[config.mk]
export PLATFORM = asap7
export DESIGN_NAME = spif_arb
export DESIGN_NICKNAME = d
export VERILOG_FILES = /design/src/rtl/spif_pkg.sv /design/src/rtl/spif_arb_cnt.sv /design/src/rtl/spif_arb.sv
export SDC_FILE = /design/constraint.sdc
export NUM_CORES = 1
export LEC_CHECK = 0
export BUFFER_PORTS_ARGS = -buffer_cell BUFx2_ASAP7_75t_R
export CORE_ASPECT_RATIO = 0.75
export CORE_UTILIZATION = 57
export CORNER = WC
export DETAILED_ROUTE_END_ITERATION = 10
export PLACE_DENSITY = 0.84
export RECOVER_POWER = 50
export SYNTH_ARGS = -nofsm -noshare
export SYNTH_HDL_FRONTEND = slang
export SYNTH_HIERARCHICAL = 1
export SYNTH_MINIMUM_KEEP_SIZE = 0
export SYNTH_SLANG_ARGS = --single-unit
[constraint.sdc]
# times in ps, capacitances in fF
create_clock -name clk -period 1100 [get_ports clk]
set_clock_uncertainty 10 [all_clocks]
set_input_delay 55 -clock clk [delete_from_list [all_inputs] [get_ports clk]]
set_output_delay 55 -clock clk [all_outputs]
set_load 5 [all_outputs]
[src/rtl/spif_pkg.sv]
// Shared definitions for the SPI flash engine arbiter: state encoding,
// owner tags driven on f_who, and datapath widths.
package spif_pkg;

  typedef enum logic [1:0] {
    ST_IDLE  = 2'd0,
    ST_OWN_A = 2'd1,
    ST_OWN_B = 2'd2,
    ST_GAP   = 2'd3
  } arb_state_t;

  localparam logic WHO_A = 1'b0;
  localparam logic WHO_B = 1'b1;

  localparam int FMT_W = 3;
  localparam int TMO_W = 16;
  localparam int GAP_W = 4;

endpackage

[src/rtl/spif_arb_cnt.sv]
// Loadable saturating down-counter used to time the CS-deselect gap and
// the owner inactivity timeout.
module spif_arb_cnt #(
  parameter int W = 16
) (
  input  logic         clk,
  input  logic         arstn,
  input  logic         load,
  input  logic [W-1:0] load_val,
  input  logic         dec,
  output logic         zero
);

  logic [W-1:0] count;

  // Load wins over decrement; counting stops at zero.
  always_ff @(posedge clk or negedge arstn) begin
    if (!arstn) begin
      count <= '0;
    end else if (load) begin
      count <= load_val;
    end else if (dec && (count != '0)) begin
      count <= count - W'(1);
    end
  end

  assign zero = (count == '0);

endmodule

[src/rtl/spif_arb.sv]
// Two-requester arbiter for the SPI flash byte engine; one requester owns
// the engine for a whole chip-select sequence so bytes never interleave.
module spif_arb
  import spif_pkg::*;
#(
  parameter int unsigned GAP = 2,
  parameter int unsigned TMO = 0
) (
  input  logic             clk,
  input  logic             arstn,
  input  logic             a_req,
  input  logic             a_wr,
  input  logic [7:0]       a_dout,
  input  logic [FMT_W-1:0] a_format,
  output logic             a_gnt,
  output logic             a_ready,
  input  logic             b_req,
  input  logic             b_wr,
  input  logic [7:0]       b_dout,
  input  logic [FMT_W-1:0] b_format,
  output logic             b_gnt,
  output logic             b_ready,
  input  logic             f_ready,
  output logic             f_wr,
  output logic             f_who,
  output logic [7:0]       f_dout,
  output logic [FMT_W-1:0] f_format,
  output logic             err
);

  localparam logic [GAP_W-1:0] GAP_LOAD  = (GAP == 0) ? '0 : GAP_W'(GAP - 1);
  localparam logic [TMO_W-1:0] TMO_LOAD  = (TMO == 0) ? '0 : TMO_W'(TMO - 1);
  localparam logic             TMO_EN    = (TMO != 0);
  localparam arb_state_t       REL_STATE = (GAP == 0) ? ST_IDLE : ST_GAP;

  arb_state_t state, next_state;
  logic       last, next_last;
  logic       inflight, seen_low;
  logic       own_a, own_b, own_req;
  logic       acc_a, acc_b, accepted, drop;
  logic       tmo_rel, enter_own, enter_gap;
  logic       gap_zero, tmo_zero;

  assign own_a    = (state == ST_OWN_A);
  assign own_b    = (state == ST_OWN_B);
  assign own_req  = own_a ? a_req : b_req;

  assign a_gnt    = own_a;
  assign b_gnt    = own_b;
  assign a_ready  = own_a & f_ready & ~inflight;
  assign b_ready  = own_b & f_ready & ~inflight;

  assign acc_a    = a_wr & a_ready;
  assign acc_b    = b_wr & b_ready;
  assign accepted = acc_a | acc_b;
  assign drop     = (a_wr & ~a_ready) | (b_wr & ~b_ready);

  always_ff @(posedge clk or negedge arstn) begin
    if (!arstn) begin
      state <= ST_IDLE;
      last  <= WHO_B;
    end else begin
      state <= next_state;
      last  <= next_last;
    end
  end

  // A write accepted this cycle holds off release until its byte completes.
  always_comb begin
    next_state = state;
    next_last  = last;
    tmo_rel    = 1'b0;
    enter_own  = 1'b0;
    case (state)
      ST_IDLE: begin
        if (a_req && (!b_req || (last == WHO_B))) begin
          next_state = ST_OWN_A;
          enter_own  = 1'b1;
        end else if (b_req) begin
          next_state = ST_OWN_B;
          enter_own  = 1'b1;
        end
      end
      ST_OWN_A, ST_OWN_B: begin
        if (!accepted && !inflight) begin
          if (!own_req) begin
            next_state = REL_STATE;
            next_last  = own_b ? WHO_B : WHO_A;
          end else if (TMO_EN && tmo_zero) begin
            next_state = REL_STATE;
            next_last  = own_b ? WHO_B : WHO_A;
            tmo_rel    = 1'b1;
          end
        end
      end
      ST_GAP: begin
        if (gap_zero) next_state = ST_IDLE;
      end
      default: next_state = ST_IDLE;
    endcase
  end

  assign enter_gap = (next_state == ST_GAP) && (state != ST_GAP);

  spif_arb_cnt #(.W(GAP_W)) u_gap_cnt (
    .clk      (clk),
    .arstn    (arstn),
    .load     (enter_gap),
    .load_val (GAP_LOAD),
    .dec      (state == ST_GAP),
    .zero     (gap_zero)
  );

  spif_arb_cnt #(.W(TMO_W)) u_tmo_cnt (
    .clk      (clk),
    .arstn    (arstn),
    .load     (enter_own | accepted),
    .load_val (TMO_LOAD),
    .dec      (own_a | own_b),
    .zero     (tmo_zero)
  );

  // A byte stays inflight until the engine has shown busy (f_ready low) and
  // then come back ready.
  always_ff @(posedge clk or negedge arstn) begin
    if (!arstn) begin
      f_wr     <= 1'b0;
      f_who    <= WHO_A;
      f_dout   <= '0;
      f_format <= '0;
      err      <= 1'b0;
      inflight <= 1'b0;
      seen_low <= 1'b0;
    end else begin
      f_wr <= accepted;
      err  <= drop | tmo_rel;
      if (acc_a) begin
        f_dout   <= a_dout;
        f_format <= a_format;
        f_who    <= WHO_A;
      end else if (acc_b) begin
        f_dout   <= b_dout;
        f_format <= b_format;
        f_who    <= WHO_B;
      end
      if (accepted) begin
        inflight <= 1'b1;
        seen_low <= 1'b0;
      end else if (inflight) begin
        if (!f_ready) begin
          seen_low <= 1'b1;
        end else if (seen_low) begin
          inflight <= 1'b0;
          seen_low <= 1'b0;
        end
      end
    end
  end

endmodule
### After elaboration in Yosys (flattened, before gate mapping)

Index checks and enable logic that the tools add are counted.

| storage, ports and cells | value |
|---|---|
| bits in registers | 23 |
| input port bits | 29 |
| output and inout port bits | 18 |

| cells by class | value |
|---|---|
| add/sub/neg operators | 1 |
| eq/ne operators | 5 |
| muxes and demuxes | 23 |
| bitwise gates (word level) | 14 |
| reductions and logical operators | 16 |

Operators with widths:

| cell | number |
|---|---|
| $mux W8 | 2 |
| $mux W1 | 11 |
| $mux W2 | 5 |
| $and A1 B1 Y1 | 8 |
| $mux W4 | 2 |
| $eq A2 B2 Y1 const B | 3 |
| $mux W3 | 2 |
| $pmux W2 S3 | 1 |
| $reduce_bool A2 Y1 | 3 |
| $logic_and A1 B1 Y1 | 4 |
| $logic_not A4 Y1 | 1 |
| $not A1 Y1 | 4 |
| $reduce_bool A4 Y1 | 1 |
| $sub A4 B1 Y4 const B | 1 |
| $logic_not A1 Y1 | 3 |
| $reduce_and A3 Y1 | 1 |
| $eq A2 B1 Y1 const B | 1 |
| $logic_not A2 Y1 | 1 |
| $ne A2 B2 Y1 const B | 1 |
| $or A1 B1 Y1 | 2 |
| $reduce_or A2 Y1 | 1 |
| $logic_or A1 B1 Y1 | 1 |

### Depth between registers and ports, before layout

Gate-level depths: netlist of the first run.

| logic depth | value |
|---|---|
| depth after elaboration | 12 |
| gate-level depth with buffers | 9 |

### Modules after synthesis

Netlist of the first run, hierarchy kept.

Modules (own cells, without submodules):

| module | instances | cells each | area an instance (µm²) | seq. area each (µm²) |
|---|---|---|---|---|
| spif_arb | 1 | 135 | 17.511 | 7.203 |
| spif_arb_cnt | 1 | 26 | 3.747 | 1.516 |

### Worst setup path before layout of the first run

OpenSTA, ideal clock, no wires.

| timing | value |
|---|---|
| kind | flip-flop to flip-flop |
| from | register state[1] |
| to | register u_gap_cnt.count[0] |
| arrival | 416.2 ps |
| required time | 1,055.2 ps |
| path slack | 639.0 ps |
| cell stages (with the launch flop) | 9 |
| period minus slack after synthesis | 461.0 ps |
| cell sequence | DFFASRHQNx1 INVx1 OR3x1 AO21x1 AND3x1 BUFx2 INVx1 AND3x1 AO222x2 |

| between the ends | value |
|---|---|
| longest elaborated chain between the ends | 12 |

RTL lines:

| what | line | text |
|---|---|---|
| start, declared | spif_arb.sv:36 | `arb_state_t state, next_state;` |
| start signal, assigned | spif_arb.sv:63 | `state <= next_state;` |
| $eq A2 B1 Y1 or $eq A2 B2 Y1 (tied branches) | spif_arb.sv:44, spif_arb.sv:74, spif_arb.sv:45 |  |
| $and A1 B1 Y1 (on tied branches) (2 in series) | spif_arb.sv:50, spif_arb.sv:51 |  |
| $and A1 B1 Y1 (on tied branches) | spif_arb.sv:53, spif_arb.sv:54 |  |
| $or A1 B1 Y1 | spif_arb.sv:55 | `assign accepted = acc_a \| acc_b;` |
| $logic_not A1 Y1 | spif_arb.sv:85 | `if (!accepted && !inflight) begin` |
| $logic_and A1 B1 Y1 | spif_arb.sv:85 |  |
| $mux W2 | spif_arb.sv:85 |  |
| $pmux W2 S3 | spif_arb.sv:74 | `case (state)` |
| $eq A2 B2 Y1 | spif_arb.sv:103 | `assign enter_gap = (next_state == ST_GAP) && (state != ST_GAP);` |
| $logic_and A1 B1 Y1 * | spif_arb.sv:103 |  |
| named net enter_gap | spif_arb.sv:41 | `logic tmo_rel, enter_own, enter_gap;` |
| $mux W4 or $reduce_bool A2 Y1 (tied branches) | -- |  |
| end signal, assigned | spif_arb_cnt.sv:21 | `count <= load_val;` |
| end signal, assigned | spif_arb_cnt.sv:23 | `count <= count - W'(1);` |
| end, declared | spif_arb_cnt.sv:14 | `logic [W-1:0] count;` |

The timed path passes the listed nets; every way through them passes the cells marked *.
A chain may end at the register's enable or synchronous reset.

### Worst setup path in the final report of the first run

| timing | value |
|---|---|
| from | register state[0] |
| to | register u_gap_cnt.count[0] |

The elaborated chain is that of the path after synthesis.

==> results of run 1 <==
routing by layer:
metal | track usage (%) | up-vias | share of wire, %
M1 | - | 621 | -
M2 | 15.8 | 816 | 34
M3 | 15.3 | 100 | 47
M4 | 4.26 | 31 | 12
M5 | 2.89 | 0 | 5.8
M6 | 0 | 0 | 0
M7 | 0 | - | 0
cell type report:
type                       count  area, um^2
clock buffer                   4       0.423
fill                         203        10.1
inverter                      27        1.22
multi-input combinational     97        9.64
sequential                    23        8.72
tap                           38        1.11
tie                           27        1.18
timing repair buffer          50        3.65
kinds of logic after synthesis:
family                 Yosys count  synth area share [%]
other                            3                 0.617
AO/OA/AOI/OAI                   42                  21.6
AND/OR/NAND/NOR                 55                  23.7
buffers and inverters           38                  13.0
flip-flops                      23                  41.0
through the flow:
step / setup WS [ps] / cell area [um^2]
global placement: 622 / 25.3
finish: 595 / 25.9
CTS: 599 / 25.9
floorplan: 639 / 22.3
global route: 579 / 25.9
detailed placement: 605 / 25.3
cell usage after synthesis (all sizes together):
master     instances  area [um^2]
DFFASRHQN         23         8.72
OA21              13         1.33
AOI211             2        0.350
OAI21              1        0.117
TIELO              1       0.0437
AOI21              3        0.350
AO221              1        0.146
OA31               2        0.437
OR2                3        0.262
AND3              11        0.962
OR4                1        0.117
INV               27         1.22
OA211              1        0.117
AO21              18         1.57
AO222              1        0.175
TIEHI              2       0.0875
AND4               3        0.350
NOR2               4        0.350
BUF               11         1.55
NAND2             16         1.46
AND2              15         1.37
OR3                2        0.175
power groups by stage:
stage	Clock [W]	Combinational [W]	Sequential [W]
after floorplan	0	0.0000539	0.0000388
final	0.0000111	0.0000593	0.0000406
after global placement	0	0.0000583	0.0000409
after global routing	0.0000116	0.0000619	0.0000413
after detailed placement	0	0.0000592	0.0000411
after CTS	0.0000111	0.0000595	0.0000405
path summary, 6_finish.rpt:
kind	to	from	slack, ps	cells past startpoint
max	u_gap_cnt/count[0]	state[0]	595	7
min	state[0]	arstn	7	2
max reg2reg	u_gap_cnt/count[0]	state[0]	595	7
min reg2reg	f_format[2]	f_format[2]	91	2
max in group asynchronous	last	arstn	994	2
min in group clk	seen_low	f_ready	15	3
sequential cells by signal (all words and copies together), names as in the netlist, 2 cells and up:
name / flops
f_dout: 8
f_format: 3
state: 2
u_gap_cnt/count: 4
==> reports/summary.json, run 1 <==
{
  "placement": {
    "place_congestion": 0.545,
    "place.detailed.hpwl_um": 312,
    "post-place-cells": 259,
    "port-buffer-count": 46
  },
  "sta": {
    "fmax_ghz": 1.98,
    "period_share_pct": 45.9,
    "hold_violations": 0,
    "number_of_pins_exceeding_their_max_slew_limit_in_the_final_report": 0,
    "rsz0062_at_grt": "no",
    "timing.max_slew.rel_slack_pct": 51.1,
    "hold-worst-slack_ps": 6.92,
    "timing_worst_slew_pin_value_ps": 156,
    "tns_setup_ps": 0,
    "setup_viol": 0,
    "post-route-min-period_ps": 505
  },
  "power_and_ir_drop": {
    "clkPwrFrac_pct": 10.0,
    "p_total_w": 0.000111,
    "switching_power_w": 0.0000458,
    "p_seq_share_pct": 36.6,
    "p_sw_share_pct": 41.2,
    "power_frac_comb_pct": 53.4,
    "p_int_w": 0.0000651,
    "power_per_cell_area_nw_per_um2": 4280,
    "ir_drop_uv": 1310,
    "cellLeakagePower_nw": 236
  },
  "routing": {
    "route.detailed.wl_per_inst_um": 1.48,
    "first_pass_iters": 2,
    "drc": 0,
    "num_vias": 1568,
    "dr_wl_m3_um": 185,
    "iteration_0_drc_count_of_the_detailed_router": 21,
    "drt.antenna.violating_nets": 0,
    "detailed_route_wire_length_um": 395,
    "m2_length_um": 136,
    "post_drt_via_cell_ratio": 5.89,
    "m4_length_um": 49
  },
  "critical_path": {
    "max_stage_delay_ps": 154,
    "cp_data_required_time_ps": 1138,
    "critical_path.startpoint_type": "flip-flop",
    "timing.critical_path.max_delay_family": "simple AND/OR/NAND/NOR gates",
    "setup.worst_path.end_class": "flip-flop",
    "worstPathBufferInverterCount": 2,
    "crit_path_max_fanout": 10,
    "crit_type": "reg -> reg",
    "path_cells": "INVx3 > OR3x1 > AO21x1 > AND3x1 > INVx1 > AND3x1 > AO222x2",
    "critPathMostFrequentCell": "AND3x1_ASAP7_75t_R",
    "cp.arrival_ps": 544,
    "crit_path_top_delay_cell": "DFFASRHQNx1_ASAP7_75t_R"
  },
  "clock_tree": {
    "max_root_sink_buffers": 2,
    "post_cts_hold_buffer_count": 2,
    "clock_tree_from_tritoncts": "done",
    "root_buffer": "BUFx2_ASAP7_75t_R",
    "cts_max_level": 1,
    "clock-sinks": 23,
    "post_cts.repair.setup_buffers": 0,
    "cts_made_buffers": 3,
    "clock_slew_at_reported_path_ffs_ps": 60,
    "post_cts.resized_instances": 0,
    "worstSkewPairLatency_ps": 73
  },
  "global_routing": {
    "grt_overflow": 0,
    "grt_util_all_layers_pct": 7.75,
    "grt_max_degree": 25,
    "grt_pass1_vias": 1514,
    "first_pass_grt_wire_length_um": 633
  },
  "floorplanning": {
    "die_width_um": 9.05,
    "start_util_pct": 59.0,
    "core-area_um2": 36.0,
    "row_count": 19,
    "die_area_um2": 66.0,
    "ios": 47,
    "die_h_um": 7.29
  },
  "layout": {
    "synthesis_to_finish_area_growth_pct": 22.0,
    "nets": 258,
    "final_cell_mix": "BUFx2_ASAP7_75t_R, INVx1_ASAP7_75t_R, TIEHIx1_ASAP7_75t_R, DFFASRHQNx1_ASAP7_75t_R, AO21x1_ASAP7_75t_R",
    "count_of_non_filler_cells_in_the_finished_layout": 266,
    "drive_above_1_share_pct": 42.1,
    "antenna_diode_count": 0,
    "mostFrequentLayoutCell": "BUFx2_ASAP7_75t_R",
    "finalCoreUtilization_pct": 72.0
  },
  "synthesis": {
    "ys_ff_latch": 23,
    "synth-warning-count": 33,
    "synth.yosys.seq_area_share_pct": 41.0,
    "post_synth_inst_count": 161,
    "syn-cell-area_um2": 21.3,
    "post_synth.cell_area_avg_um2": 0.132,
    "synth.distinct_cells": 29
  },
  "worst_hold_path": {
    "worst_hold_path_type": "in -> async"
  },
  "run": {
    "maxCapViolCount": 0
  },
  "status": {
    "outcome": "complete, no violations"
  }
}
(Power assumes the default switching activity.)
==> run 2, diff against run 1 <==
ABC_AREA = 1   (was unset)
CORE_UTILIZATION = 53   (was 57)
PLACE_DENSITY = 0.79   (was 0.84)
clock period = 520 ps   (was 1100 ps; I/O delays follow)
==> run 2 against run 1 <==
  * First-iteration DRC count grew 9.5%
  * Combinational power grew 150%
  * Largest power group unchanged
  * Non-clock buffer count grew 18
  * Synthesized cell count shrank 3.7%
  * Worst setup slack lost 540 ps
  * Final area grew 10%
  * Sequential power grew 100%
  * Count of clock-buffer cells in the layout is the same
  * Global-route usage grew 0.11 points
  * Sequential share of layout area shrank 3.2 points
  * Via count grew 8.4%
==> reports/summary.json, run 2 <==
{
  "synthesis": {
    "ys_ff_latch": {"value": 23, "change": "unchanged"},
    "post_synth_top_flop": {"value": "DFFASRHQNx1_ASAP7_75t_R", "change": "unchanged"},
    "synth.top_cell.area_share": {"value": 39.4, "unit": "%", "change": "was 41.0%"},
    "synth.yosys.seq_area_share": {"value": 39.4, "unit": "%", "change": "was 41.0%"},
    "synth-warning-count": {"value": 33, "change": "unchanged"},
    "post_synth_inst_count": {"value": 155, "change": "was 161"},
    "synth_async_sr_flop_share": {"value": 100, "unit": "%", "change": "unchanged"},
    "netlist_top_cells_count": {"value": "DFFASRHQNx1_ASAP7_75t_R, INVx1_ASAP7_75t_R, AO21x1_ASAP7_75t_R", "change": "was INVx1_ASAP7_75t_R, DFFASRHQNx1_ASAP7_75t_R, AO21x1_ASAP7_75t_R"},
    "synthTopCellsByArea": {"value": "DFFASRHQNx1_ASAP7_75t_R, AO21x1_ASAP7_75t_R, AO22x2_ASAP7_75t_R, OAI21x1_ASAP7_75t_R, OR4x1_ASAP7_75t_R", "change": "was DFFASRHQNx1_ASAP7_75t_R, AO21x1_ASAP7_75t_R, OA21x2_ASAP7_75t_R, NAND2x1_ASAP7_75t_R, AND2x2_ASAP7_75t_R"},
    "syn-cell-area": {"value": 22.1, "unit": "um^2", "change": "was 21.3 um^2"},
    "post_synth.cell_area_avg": {"value": 0.143, "unit": "um^2", "change": "was 0.132 um^2"},
    "synth_top_area_cell": {"value": "DFFASRHQNx1_ASAP7_75t_R", "change": "unchanged"},
    "synth.distinct_cells": {"value": 31, "change": "was 29"}
  },
  "power_and_ir_drop": {
    "p_seq_share": {"value": 32.8, "unit": "%", "change": "was 36.6%"},
    "clkPwrFrac": {"value": 7.4, "unit": "%", "change": "was 10.0%"},
    "ir_drop": {"value": 2630, "unit": "uV", "change": "was 1310 uV"},
    "power_frac_comb": {"value": 59.8, "unit": "%", "change": "was 53.4%"},
    "p_sw_share": {"value": 45.7, "unit": "%", "change": "was 41.2%"},
    "p_int": {"value": 0.000134, "unit": "W", "change": "was 0.0000651 W"},
    "power_per_cell_area": {"value": 8620, "unit": "nW/um^2", "change": "was 4280 nW/um^2"},
    "switching_power": {"value": 0.000113, "unit": "W", "change": "was 0.0000458 W"},
    "cellLeakagePower": {"value": 260, "unit": "nW", "change": "was 236 nW"}
  },
  "clock_tree": {
    "clock_slew_at_reported_path_ffs": {"value": 63, "unit": "ps", "change": "was 60 ps"},
    "clock-sinks": {"value": 23, "change": "unchanged"},
    "cts_max_level": {"value": 1, "change": "unchanged"},
    "cts_made_buffers": {"value": 3, "change": "unchanged"},
    "post_cts.resized_instances": {"value": 0, "change": "unchanged"},
    "root_buffer": {"value": "BUFx2_ASAP7_75t_R", "change": "unchanged"},
    "clock_tree_from_tritoncts": {"value": "done", "change": "unchanged"},
    "max_root_sink_buffers": {"value": 2, "change": "unchanged"},
    "worstSkewPairLatency": {"value": 74, "unit": "ps", "change": "was 73 ps"}
  },
  "layout": {
    "antenna_diode_count": {"value": 0, "change": "unchanged"},
    "finalCoreUtilization": {"value": 71.7, "unit": "%", "change": "was 72.0%"},
    "mostFrequentLayoutCell": {"value": "BUFx2_ASAP7_75t_R", "change": "unchanged"},
    "registers_with_the_most_flip_flops": {"value": "f_dout: 8 flops, u_gap_cnt/count: 4 flops, f_format: 3 flops", "change": "unchanged"},
    "flip_flop_count_of_the_largest_register_after_layout": {"value": 8, "change": "unchanged"},
    "fillCellCount": {"value": 203, "change": "unchanged"},
    "max_flop_register": {"value": "f_dout", "change": "unchanged"},
    "final_cell_mix": {"value": "BUFx2_ASAP7_75t_R, TIEHIx1_ASAP7_75t_R, INVx1_ASAP7_75t_R, DFFASRHQNx1_ASAP7_75t_R, AO21x1_ASAP7_75t_R", "change": "was BUFx2_ASAP7_75t_R, INVx1_ASAP7_75t_R, TIEHIx1_ASAP7_75t_R, DFFASRHQNx1_ASAP7_75t_R, AO21x1_ASAP7_75t_R"},
    "nets": {"value": 273, "change": "was 258"},
    "drive_above_1_share": {"value": 43.6, "unit": "%", "change": "was 42.1%"},
    "final_cell_area": {"value": 28.6, "unit": "um^2", "change": "was 25.9 um^2"},
    "synthesis_to_finish_area_growth": {"value": 29.4, "unit": "%", "change": "was 22.0%"},
    "count_of_non_filler_cells_in_the_finished_layout": {"value": 283, "change": "was 266"}
  },
  "sta": {
    "timing_worst_slew_pin_value": {"value": 171, "unit": "ps", "change": "was 156 ps"},
    "timing.max_slew.rel_slack": {"value": 46.6, "unit": "%", "change": "was 51.1%"},
    "hold_violations": {"value": 0, "change": "unchanged"},
    "fmax_ghz": 2.13,
    "tns_setup": {"value": 0, "unit": "ps", "change": "unchanged"},
    "post-route-min-period_ps": 470,
    "rsz0062_at_grt": {"value": "no", "change": "unchanged"},
    "number_of_pins_exceeding_their_max_slew_limit_in_the_final_report": {"value": 0, "change": "unchanged"},
    "period_share_pct": 90.3,
    "setup_viol": {"value": 0, "change": "unchanged"}
  },
  "critical_path": {
    "worstRegToRegCells": {"value": 5, "change": "was 7"},
    "crit_type": {"value": "reg -> out", "change": "was reg -> reg"},
    "cp_data_required_time": {"value": 484, "unit": "ps", "change": "was 1138 ps"},
    "timing.reg2reg.setup_slack": {"value": 66, "unit": "ps", "change": "was 595 ps"},
    "setup.worst_path.end_class": {"value": "output port", "change": "was flip-flop"},
    "cp.arrival": {"value": 434, "unit": "ps", "change": "was 544 ps"},
    "worst_r2r_startpoint": {"value": "inflight", "change": "was state[0]"},
    "critical_path.startpoint_type": {"value": "flip-flop", "change": "unchanged"},
    "crit_path_max_fanout": {"value": 12, "change": "was 10"},
    "regToRegEndpoint": {"value": "state[0]", "change": "was u_gap_cnt/count[0]"}
  },
  "floorplanning": {
    "die_area": {"value": 71.9, "unit": "um^2", "change": "was 66.0 um^2"},
    "die_h": {"value": 7.60, "unit": "um", "change": "was 7.29 um"},
    "start_util": {"value": 55.4, "unit": "%", "change": "was 59.0%"},
    "ios": {"value": 47, "change": "unchanged"},
    "die_width": {"value": 9.46, "unit": "um", "change": "was 9.05 um"},
    "row_count": {"value": 20, "change": "was 19"},
    "core-area": {"value": 39.9, "unit": "um^2", "change": "was 36.0 um^2"}
  },
  "run": {
    "maxCapViolCount": {"value": 0, "change": "unchanged"}
  },
  "placement": {
    "placement_cell_area": {"value": 27.0, "unit": "um^2", "change": "was 25.3 um^2"},
    "post-place-cells": {"value": 260, "change": "was 259"},
    "place.detailed.hpwl": {"value": 344, "unit": "um", "change": "was 312 um"},
    "place_congestion": {"value": 0.519, "change": "was 0.545"},
    "port-buffer-count": {"value": 46, "change": "unchanged"}
  },
  "routing": {
    "first_pass_iters": {"value": 4, "change": "was 2"},
    "dr_wl_m3": {"value": 215, "unit": "um", "change": "was 185 um"},
    "m4_length": {"value": 52, "unit": "um", "change": "was 49 um"},
    "drt.antenna.violating_nets": {"value": 0, "change": "unchanged"},
    "post_drt_via_cell_ratio": {"value": 6.01, "change": "was 5.89"},
    "route.detailed.wl_per_inst": {"value": 1.62, "unit": "um", "change": "was 1.48 um"},
    "drc": {"value": 0, "change": "unchanged"},
    "detailed_route_wire_length": {"value": 459, "unit": "um", "change": "was 395 um"},
    "iteration_0_drc_count_of_the_detailed_router": {"value": 23, "change": "was 21"},
    "m2_length": {"value": 172, "unit": "um", "change": "was 136 um"},
    "num_vias": {"value": 1700, "change": "was 1,568"}
  },
  "global_routing": {
    "first_pass_grt_wire_length": {"value": 729, "unit": "um", "change": "was 633 um"},
    "grt_pass1_vias": {"value": 1665, "change": "was 1,514"},
    "grt_overflow": {"value": 0, "change": "unchanged"},
    "grt_util_all_layers": {"value": 7.86, "unit": "%", "change": "was 7.75%"},
    "grt_max_degree": {"value": 23, "change": "was 25"}
  },
  "status": {
    "outcome": {"value": "complete, no violations", "change": "unchanged"}
  },
  "worst_hold_path": {
    "worst_hold_path_type": {"value": "in -> async", "change": "unchanged"}
  }
}
[run 2: power groups by stage]
| stage | sequential [W] | combinational [W] | clock, W |
|---|---|---|---|
| 3_5_place_dp | 0.0000824 | 0.000146 | 0 |
| 3_3_place_gp | 0.0000820 | 0.000144 | 0 |
| 6_report | 0.0000810 | 0.000148 | 0.0000183 |
| 4_1_cts | 0.0000811 | 0.000148 | 0.0000184 |
| 5_1_grt | 0.0000822 | 0.000154 | 0.0000194 |
| 2_1_floorplan | 0.0000793 | 0.000126 | 0 |
[run 2: repair_timing]
| item | CTS | global route |
|---|---|---|
| endpoints found under the hold margin | 38 | 0 |
| setup buffers | 0 | 0 |
| hold buffers | 19 | 0 |
| setup endpoints to repair | 0 | 0 |
[run 2: cell type report]
class,instances,area [um^2],area share (%)
tie cells,27,1.18,4.12
multi-input cells,94,11.0,38.5
inverters,27,1.30,4.53
clock buffers,4,0.292,1.02
well taps,40,1.17,4.07
repair buffers,68,4.96,17.3
flip-flops and latches,23,8.72,30.4
[run 2: critical path: stages (launching register included)]
cell	delay (ps)
DFFASRHQNx1_ASAP7_75t_R	142
INVx4_ASAP7_75t_R	32
NAND2x2_ASAP7_75t_R	33
BUFx2_ASAP7_75t_R	67
NOR2x1_ASAP7_75t_R	34
BUFx2_ASAP7_75t_R	53
[run 2: kinds of logic after synthesis]
family | share of synthesized area, %
and+or+nand+nor | 27.7
xor gates and xnor gates | 0.725
AOI/OAI and AO/OA | 21.3
other | 0.593
DFF | 39.4
buffers and inverters | 10.2
[run 2: worst max path at each step]
stage | from | end | slack [ps] | depth (start not counted)
global route | state[0] | a_ready | 36 | 5
finish | state[0] | a_ready | 50 | 5
floorplan | state[1] | u_gap_cnt/count[2] | 46 | 10
CTS | state[0] | a_ready | 49 | 5
global placement | inflight | state[0] | 75 | 5
detailed placement | inflight | state[0] | 73 | 5
[run 2: metrics by stage]
stage	worst slack, ps	hold WS (ps)	total power [W]
2_1_floorplan	46.0	-26.8	0.000206
3_3_place_gp	74.7	50.9	0.000226
3_5_place_dp	73.1	50.9	0.000228
4_1_cts	49.3	1.18	0.000247
5_1_grt	35.7	4.91	0.000255
6_report	50.4	1.92	0.000247
[run 2: per-layer routing]
layer	up-vias	GRT usage (%)	part of all wire (%)
M3	125	15.8	47
M7	-	0	0
M6	0	0	0
M5	0	1.50	4.1
M4	31	3.28	11
M1	662	-	-
M2	882	17.8	37
==> run 3, diff against run 2 <==
CORE_UTILIZATION = 52   (was 53)
SYNTH_HIERARCHICAL = unset   (was 1)
SYNTH_MINIMUM_KEEP_SIZE = unset   (was 0)
==> run 3 against run 2 <==
  * Sequential power about the same
  * Area after synthesis down 8.8%
  * Utilization up 5.5 points
  * Largest power group unchanged
  * Register-to-register slack worse by 20 ps
  * Highest routed layer unchanged
  * Final cell count up 2.1%
  * Critical path depth up 3
  * Worst setup slack worse by 5.0 ps
  * Final area down 1.4%
==> reports/summary.json, run 3 <==
{
  "clock_tree": {
    "max_root_sink_buffers": {"value": 2, "change": "unchanged"},
    "clock_slew_at_reported_path_ffs": {"value": 62, "unit": "ps", "change": "was 63 ps"},
    "worstSkewPairLatency": {"value": 73, "unit": "ps", "change": "was 74 ps"},
    "clock-sinks": {"value": 23, "change": "unchanged"},
    "root_buffer": {"value": "BUFx2_ASAP7_75t_R", "change": "unchanged"},
    "clock_tree_from_tritoncts": {"value": "done", "change": "unchanged"},
    "cts_max_level": {"value": 1, "change": "unchanged"},
    "post_cts.repair.setup_buffers": {"value": 0, "change": "unchanged"},
    "cts_made_buffers": {"value": 3, "change": "unchanged"}
  },
  "critical_path": {
    "setup.worst_path.end_class": {"value": "flip-flop", "change": "was output port"},
    "path_cells": {"value": "INVx2 > NAND2x2 > NOR3x1 > NOR2x2 > NAND2x1 > OAI21x1 > NAND2x2 > OAI21x1", "change": "was INVx4 > NAND2x2 > BUFx2 > NOR2x1 > BUFx2"},
    "crit_type": {"value": "reg -> reg", "change": "was reg -> out"},
    "critical_path.startpoint_type": {"value": "flip-flop", "change": "unchanged"},
    "crit_path_top_delay_cell": {"value": "DFFASRHQNx1_ASAP7_75t_R", "change": "unchanged"},
    "max_stage_delay": {"value": 126, "unit": "ps", "change": "was 142 ps"},
    "crit_path_max_fanout": {"value": 14, "change": "was 12"},
    "cp.arrival": {"value": 511, "unit": "ps", "change": "was 434 ps"},
    "cp_data_required_time": {"value": 556, "unit": "ps", "change": "was 484 ps"}
  },
  "layout": {
    "finalCoreUtilization": {"value": 77.2, "unit": "%", "change": "was 71.7%"},
    "max_flop_register": {"value": "f_dout", "change": "unchanged"},
    "final_cell_area": {"value": 28.2, "unit": "um^2", "change": "was 28.6 um^2"},
    "flip_flop_count_of_the_largest_register_after_layout": {"value": 8, "change": "unchanged"},
    "mostFrequentLayoutCell": {"value": "BUFx2_ASAP7_75t_R", "change": "unchanged"},
    "antenna_diode_count": {"value": 0, "change": "unchanged"},
    "count_of_non_filler_cells_in_the_finished_layout": {"value": 289, "change": "was 283"},
    "synthesis_to_finish_area_growth": {"value": 39.9, "unit": "%", "change": "was 29.4%"},
    "nets": {"value": 281, "change": "was 273"},
    "final_cell_mix": {"value": "BUFx2_ASAP7_75t_R, INVx1_ASAP7_75t_R, DFFASRHQNx1_ASAP7_75t_R, TIEHIx1_ASAP7_75t_R", "change": "was BUFx2_ASAP7_75t_R, TIEHIx1_ASAP7_75t_R, INVx1_ASAP7_75t_R, DFFASRHQNx1_ASAP7_75t_R, AO21x1_ASAP7_75t_R"},
    "drive_above_1_share": {"value": 44.2, "unit": "%", "change": "was 43.6%"},
    "fillCellCount": {"value": 191, "change": "was 203"},
    "registers_with_the_most_flip_flops": {"value": "f_dout: 8 flops, u_gap_cnt.count: 4 flops, f_format: 3 flops", "change": "was f_dout: 8 flops, u_gap_cnt/count: 4 flops, f_format: 3 flops"}
  },
  "floorplanning": {
    "ios": {"value": 47, "change": "unchanged"},
    "die_width": {"value": 9.19, "unit": "um", "change": "was 9.46 um"},
    "die_area": {"value": 68.0, "unit": "um^2", "change": "was 71.9 um^2"},
    "start_util": {"value": 55.2, "unit": "%", "change": "was 55.4%"},
    "die_h": {"value": 7.40, "unit": "um", "change": "was 7.60 um"},
    "row_count": {"value": 19, "change": "was 20"},
    "core-area": {"value": 36.6, "unit": "um^2", "change": "was 39.9 um^2"}
  },
  "synthesis": {
    "netlist_top_cells_count": {"value": "INVx1_ASAP7_75t_R, DFFASRHQNx1_ASAP7_75t_R, AO21x1_ASAP7_75t_R, OAI21x1_ASAP7_75t_R, AND3x1_ASAP7_75t_R", "change": "was DFFASRHQNx1_ASAP7_75t_R, INVx1_ASAP7_75t_R, AO21x1_ASAP7_75t_R"},
    "post_synth.cell_area_avg": {"value": 0.135, "unit": "um^2", "change": "was 0.143 um^2"},
    "synth.top_cell.area_share": {"value": 43.2, "unit": "%", "change": "was 39.4%"},
    "ys_ff_latch": {"value": 23, "change": "unchanged"},
    "synth_top_area_cell": {"value": "DFFASRHQNx1_ASAP7_75t_R", "change": "unchanged"},
    "synth.yosys.seq_area_share": {"value": 43.2, "unit": "%", "change": "was 39.4%"},
    "synth_async_sr_flop_share": {"value": 100, "unit": "%", "change": "unchanged"},
    "synth-warning-count": {"value": 1, "change": "was 33"},
    "post_synth_top_flop": {"value": "DFFASRHQNx1_ASAP7_75t_R", "change": "unchanged"},
    "synth.distinct_cells": {"value": 20, "change": "was 31"},
    "post_synth_inst_count": {"value": 149, "change": "was 155"},
    "syn-cell-area": {"value": 20.2, "unit": "um^2", "change": "was 22.1 um^2"},
    "synthTopCellsByArea": {"value": "DFFASRHQNx1_ASAP7_75t_R, OAI21x1_ASAP7_75t_R, OA22x2_ASAP7_75t_R, AO21x1_ASAP7_75t_R, INVx1_ASAP7_75t_R", "change": "was DFFASRHQNx1_ASAP7_75t_R, AO21x1_ASAP7_75t_R, AO22x2_ASAP7_75t_R, OAI21x1_ASAP7_75t_R, OR4x1_ASAP7_75t_R"},
    "synth_most_common_cell": "INVx1_ASAP7_75t_R"
  },
  "global_routing": {
    "busiest_layer": {"value": "M2", "change": "unchanged"},
    "use_m3": {"value": 17.6, "unit": "%", "change": "was 15.8%"},
    "first_pass_grt_wire_length": {"value": 729, "unit": "um", "change": "unchanged"},
    "m2_usage": {"value": 17.7, "unit": "%", "change": "was 17.8%"},
    "grt_pass1_vias": {"value": 1678, "change": "was 1,665"},
    "grt_max_degree": {"value": 23, "change": "unchanged"},
    "grt_overflow": {"value": 0, "change": "unchanged"},
    "m4_usage": {"value": 3.78, "unit": "%", "change": "was 3.28%"},
    "grt_util_all_layers": {"value": 8.53, "unit": "%", "change": "was 7.86%"}
  },
  "status": {
    "outcome": {"value": "complete, no violations", "change": "unchanged"}
  },
  "placement": {
    "placement_cell_area": {"value": 25.2, "unit": "um^2", "change": "was 27.0 um^2"},
    "post-place-cells": {"value": 250, "change": "was 260"},
    "place_congestion": {"value": 0.533, "change": "was 0.519"},
    "place.detailed.hpwl": {"value": 324, "unit": "um", "change": "was 344 um"},
    "port-buffer-count": {"value": 46, "change": "unchanged"}
  },
  "routing": {
    "drc": {"value": 0, "change": "unchanged"},
    "num_vias": {"value": 1715, "change": "was 1,700"},
    "post_drt_via_cell_ratio": {"value": 5.93, "change": "was 6.01"},
    "m4_length": {"value": 53, "unit": "um", "change": "was 52 um"},
    "first_pass_iters": {"value": 4, "change": "unchanged"},
    "route.detailed.wl_per_inst": {"value": 1.54, "unit": "um", "change": "was 1.62 um"},
    "m2_length": {"value": 156, "unit": "um", "change": "was 172 um"},
    "iteration_0_drc_count_of_the_detailed_router": {"value": 24, "change": "was 23"},
    "drt.antenna.violating_nets": {"value": 0, "change": "unchanged"},
    "detailed_route_wire_length": {"value": 446, "unit": "um", "change": "was 459 um"},
    "dr_wl_m3": {"value": 206, "unit": "um", "change": "was 215 um"}
  },
  "power_and_ir_drop": {
    "ir_drop": {"value": 2900, "unit": "uV", "change": "was 2630 uV"},
    "cellLeakagePower": {"value": 260, "unit": "nW", "change": "about the same"},
    "p_total": {"value": 0.000281, "unit": "W", "change": "was 0.000247 W"},
    "power_per_cell_area": {"value": 9970, "unit": "nW/um^2", "change": "was 8620 nW/um^2"}
  },
  "sta": {
    "post-route-min-period": {"value": 475, "unit": "ps", "change": "was 470 ps"},
    "timing.max_slew.rel_slack": {"value": 51.4, "unit": "%", "change": "was 46.6%"},
    "fmax": {"value": 2.11, "unit": "GHz", "change": "was 2.13 GHz"},
    "rsz0062_at_grt": {"value": "no", "change": "unchanged"},
    "tns_setup": {"value": 0, "unit": "ps", "change": "unchanged"},
    "setup_viol": {"value": 0, "change": "unchanged"},
    "timing_worst_slew_pin_value": {"value": 156, "unit": "ps", "change": "was 171 ps"},
    "hold_violations": {"value": 0, "change": "unchanged"},
    "number_of_pins_exceeding_their_max_slew_limit_in_the_final_report": {"value": 0, "change": "unchanged"},
    "period_share": {"value": 91.3, "unit": "%", "change": "was 90.3%"}
  },
  "run": {
    "maxCapViolCount": {"value": 0, "change": "unchanged"}
  },
  "worst_hold_path": {
    "worst_hold_path_type": {"value": "in -> reg", "change": "was in -> async"}
  }
}
[run 3: final timing paths]
kind,startpoint,endpoint,slack (ps),depth (start not counted)
max,state[1],u_gap_cnt.count[1],45,8
min,b_dout[6],f_dout[6],22,4
max reg2reg,state[1],u_gap_cnt.count[1],45,8
min reg2reg,last,last,72,1
max in group asynchronous,arstn,f_dout[0],388,6
min in group asynchronous,arstn,last,22,6
[run 3: routing by layer]
layer	share of wire, %	up-vias
M4	12	34
M1	-	664
M7	0	-
M3	46	117
M6	0	0
M2	35	900
M5	6.5	0
[run 3: logic make-up after synthesis]
logic type | synth area share (%)
flops | 43.2
other cells | 0.217
buf+inv | 9.39
xor+xnor | 2.38
compound gates | 27.8
simple gates | 17.0
[run 3: worst max-delay path, delay by kind of cell (launching register included)]
kind / cells / cell delay [ps]
AO/OA/AOI/OAI: 2 / 62
buffers and inverters: 1 / 34
AND/OR/NAND/NOR: 5 / 213
flip-flops: 1 / 126
[run 3: through the flow]
stage                     hold slack [ps]  setup WS (ps)
final                                21.6           45.4
after global routing                 16.1           28.3
after CTS                            20.1           22.0
after detailed placement             51.4           53.2
after global placement               50.4           61.8
after floorplan                     -26.8            107
[run 3: final cells by class]
cell class              instances  area [um^2]  area share [%]
multi-input cells              86         9.52            33.7
flip-flops and latches         23         8.72            30.9
repair buffers                 81         5.90            20.9
inverters                      34         1.55            5.48
well taps                      38         1.11            3.93
tie cells                      23         1.01            3.56
clock buffers                   4        0.423            1.50
[run 3: where the power goes]
group,internal [W],switching (W)
sequential,0.0000704,0.0000107
clock,0.0000110,0.0000127
combinational,0.0000732,0.000103
total,0.000155,0.000126
[run 3: repair_timing]
action,4_1_cts,5_1_grt
setup endpoints to repair,0,6
resized for setup,0,1
hold endpoints to repair,38,0
hold buffers,35,0
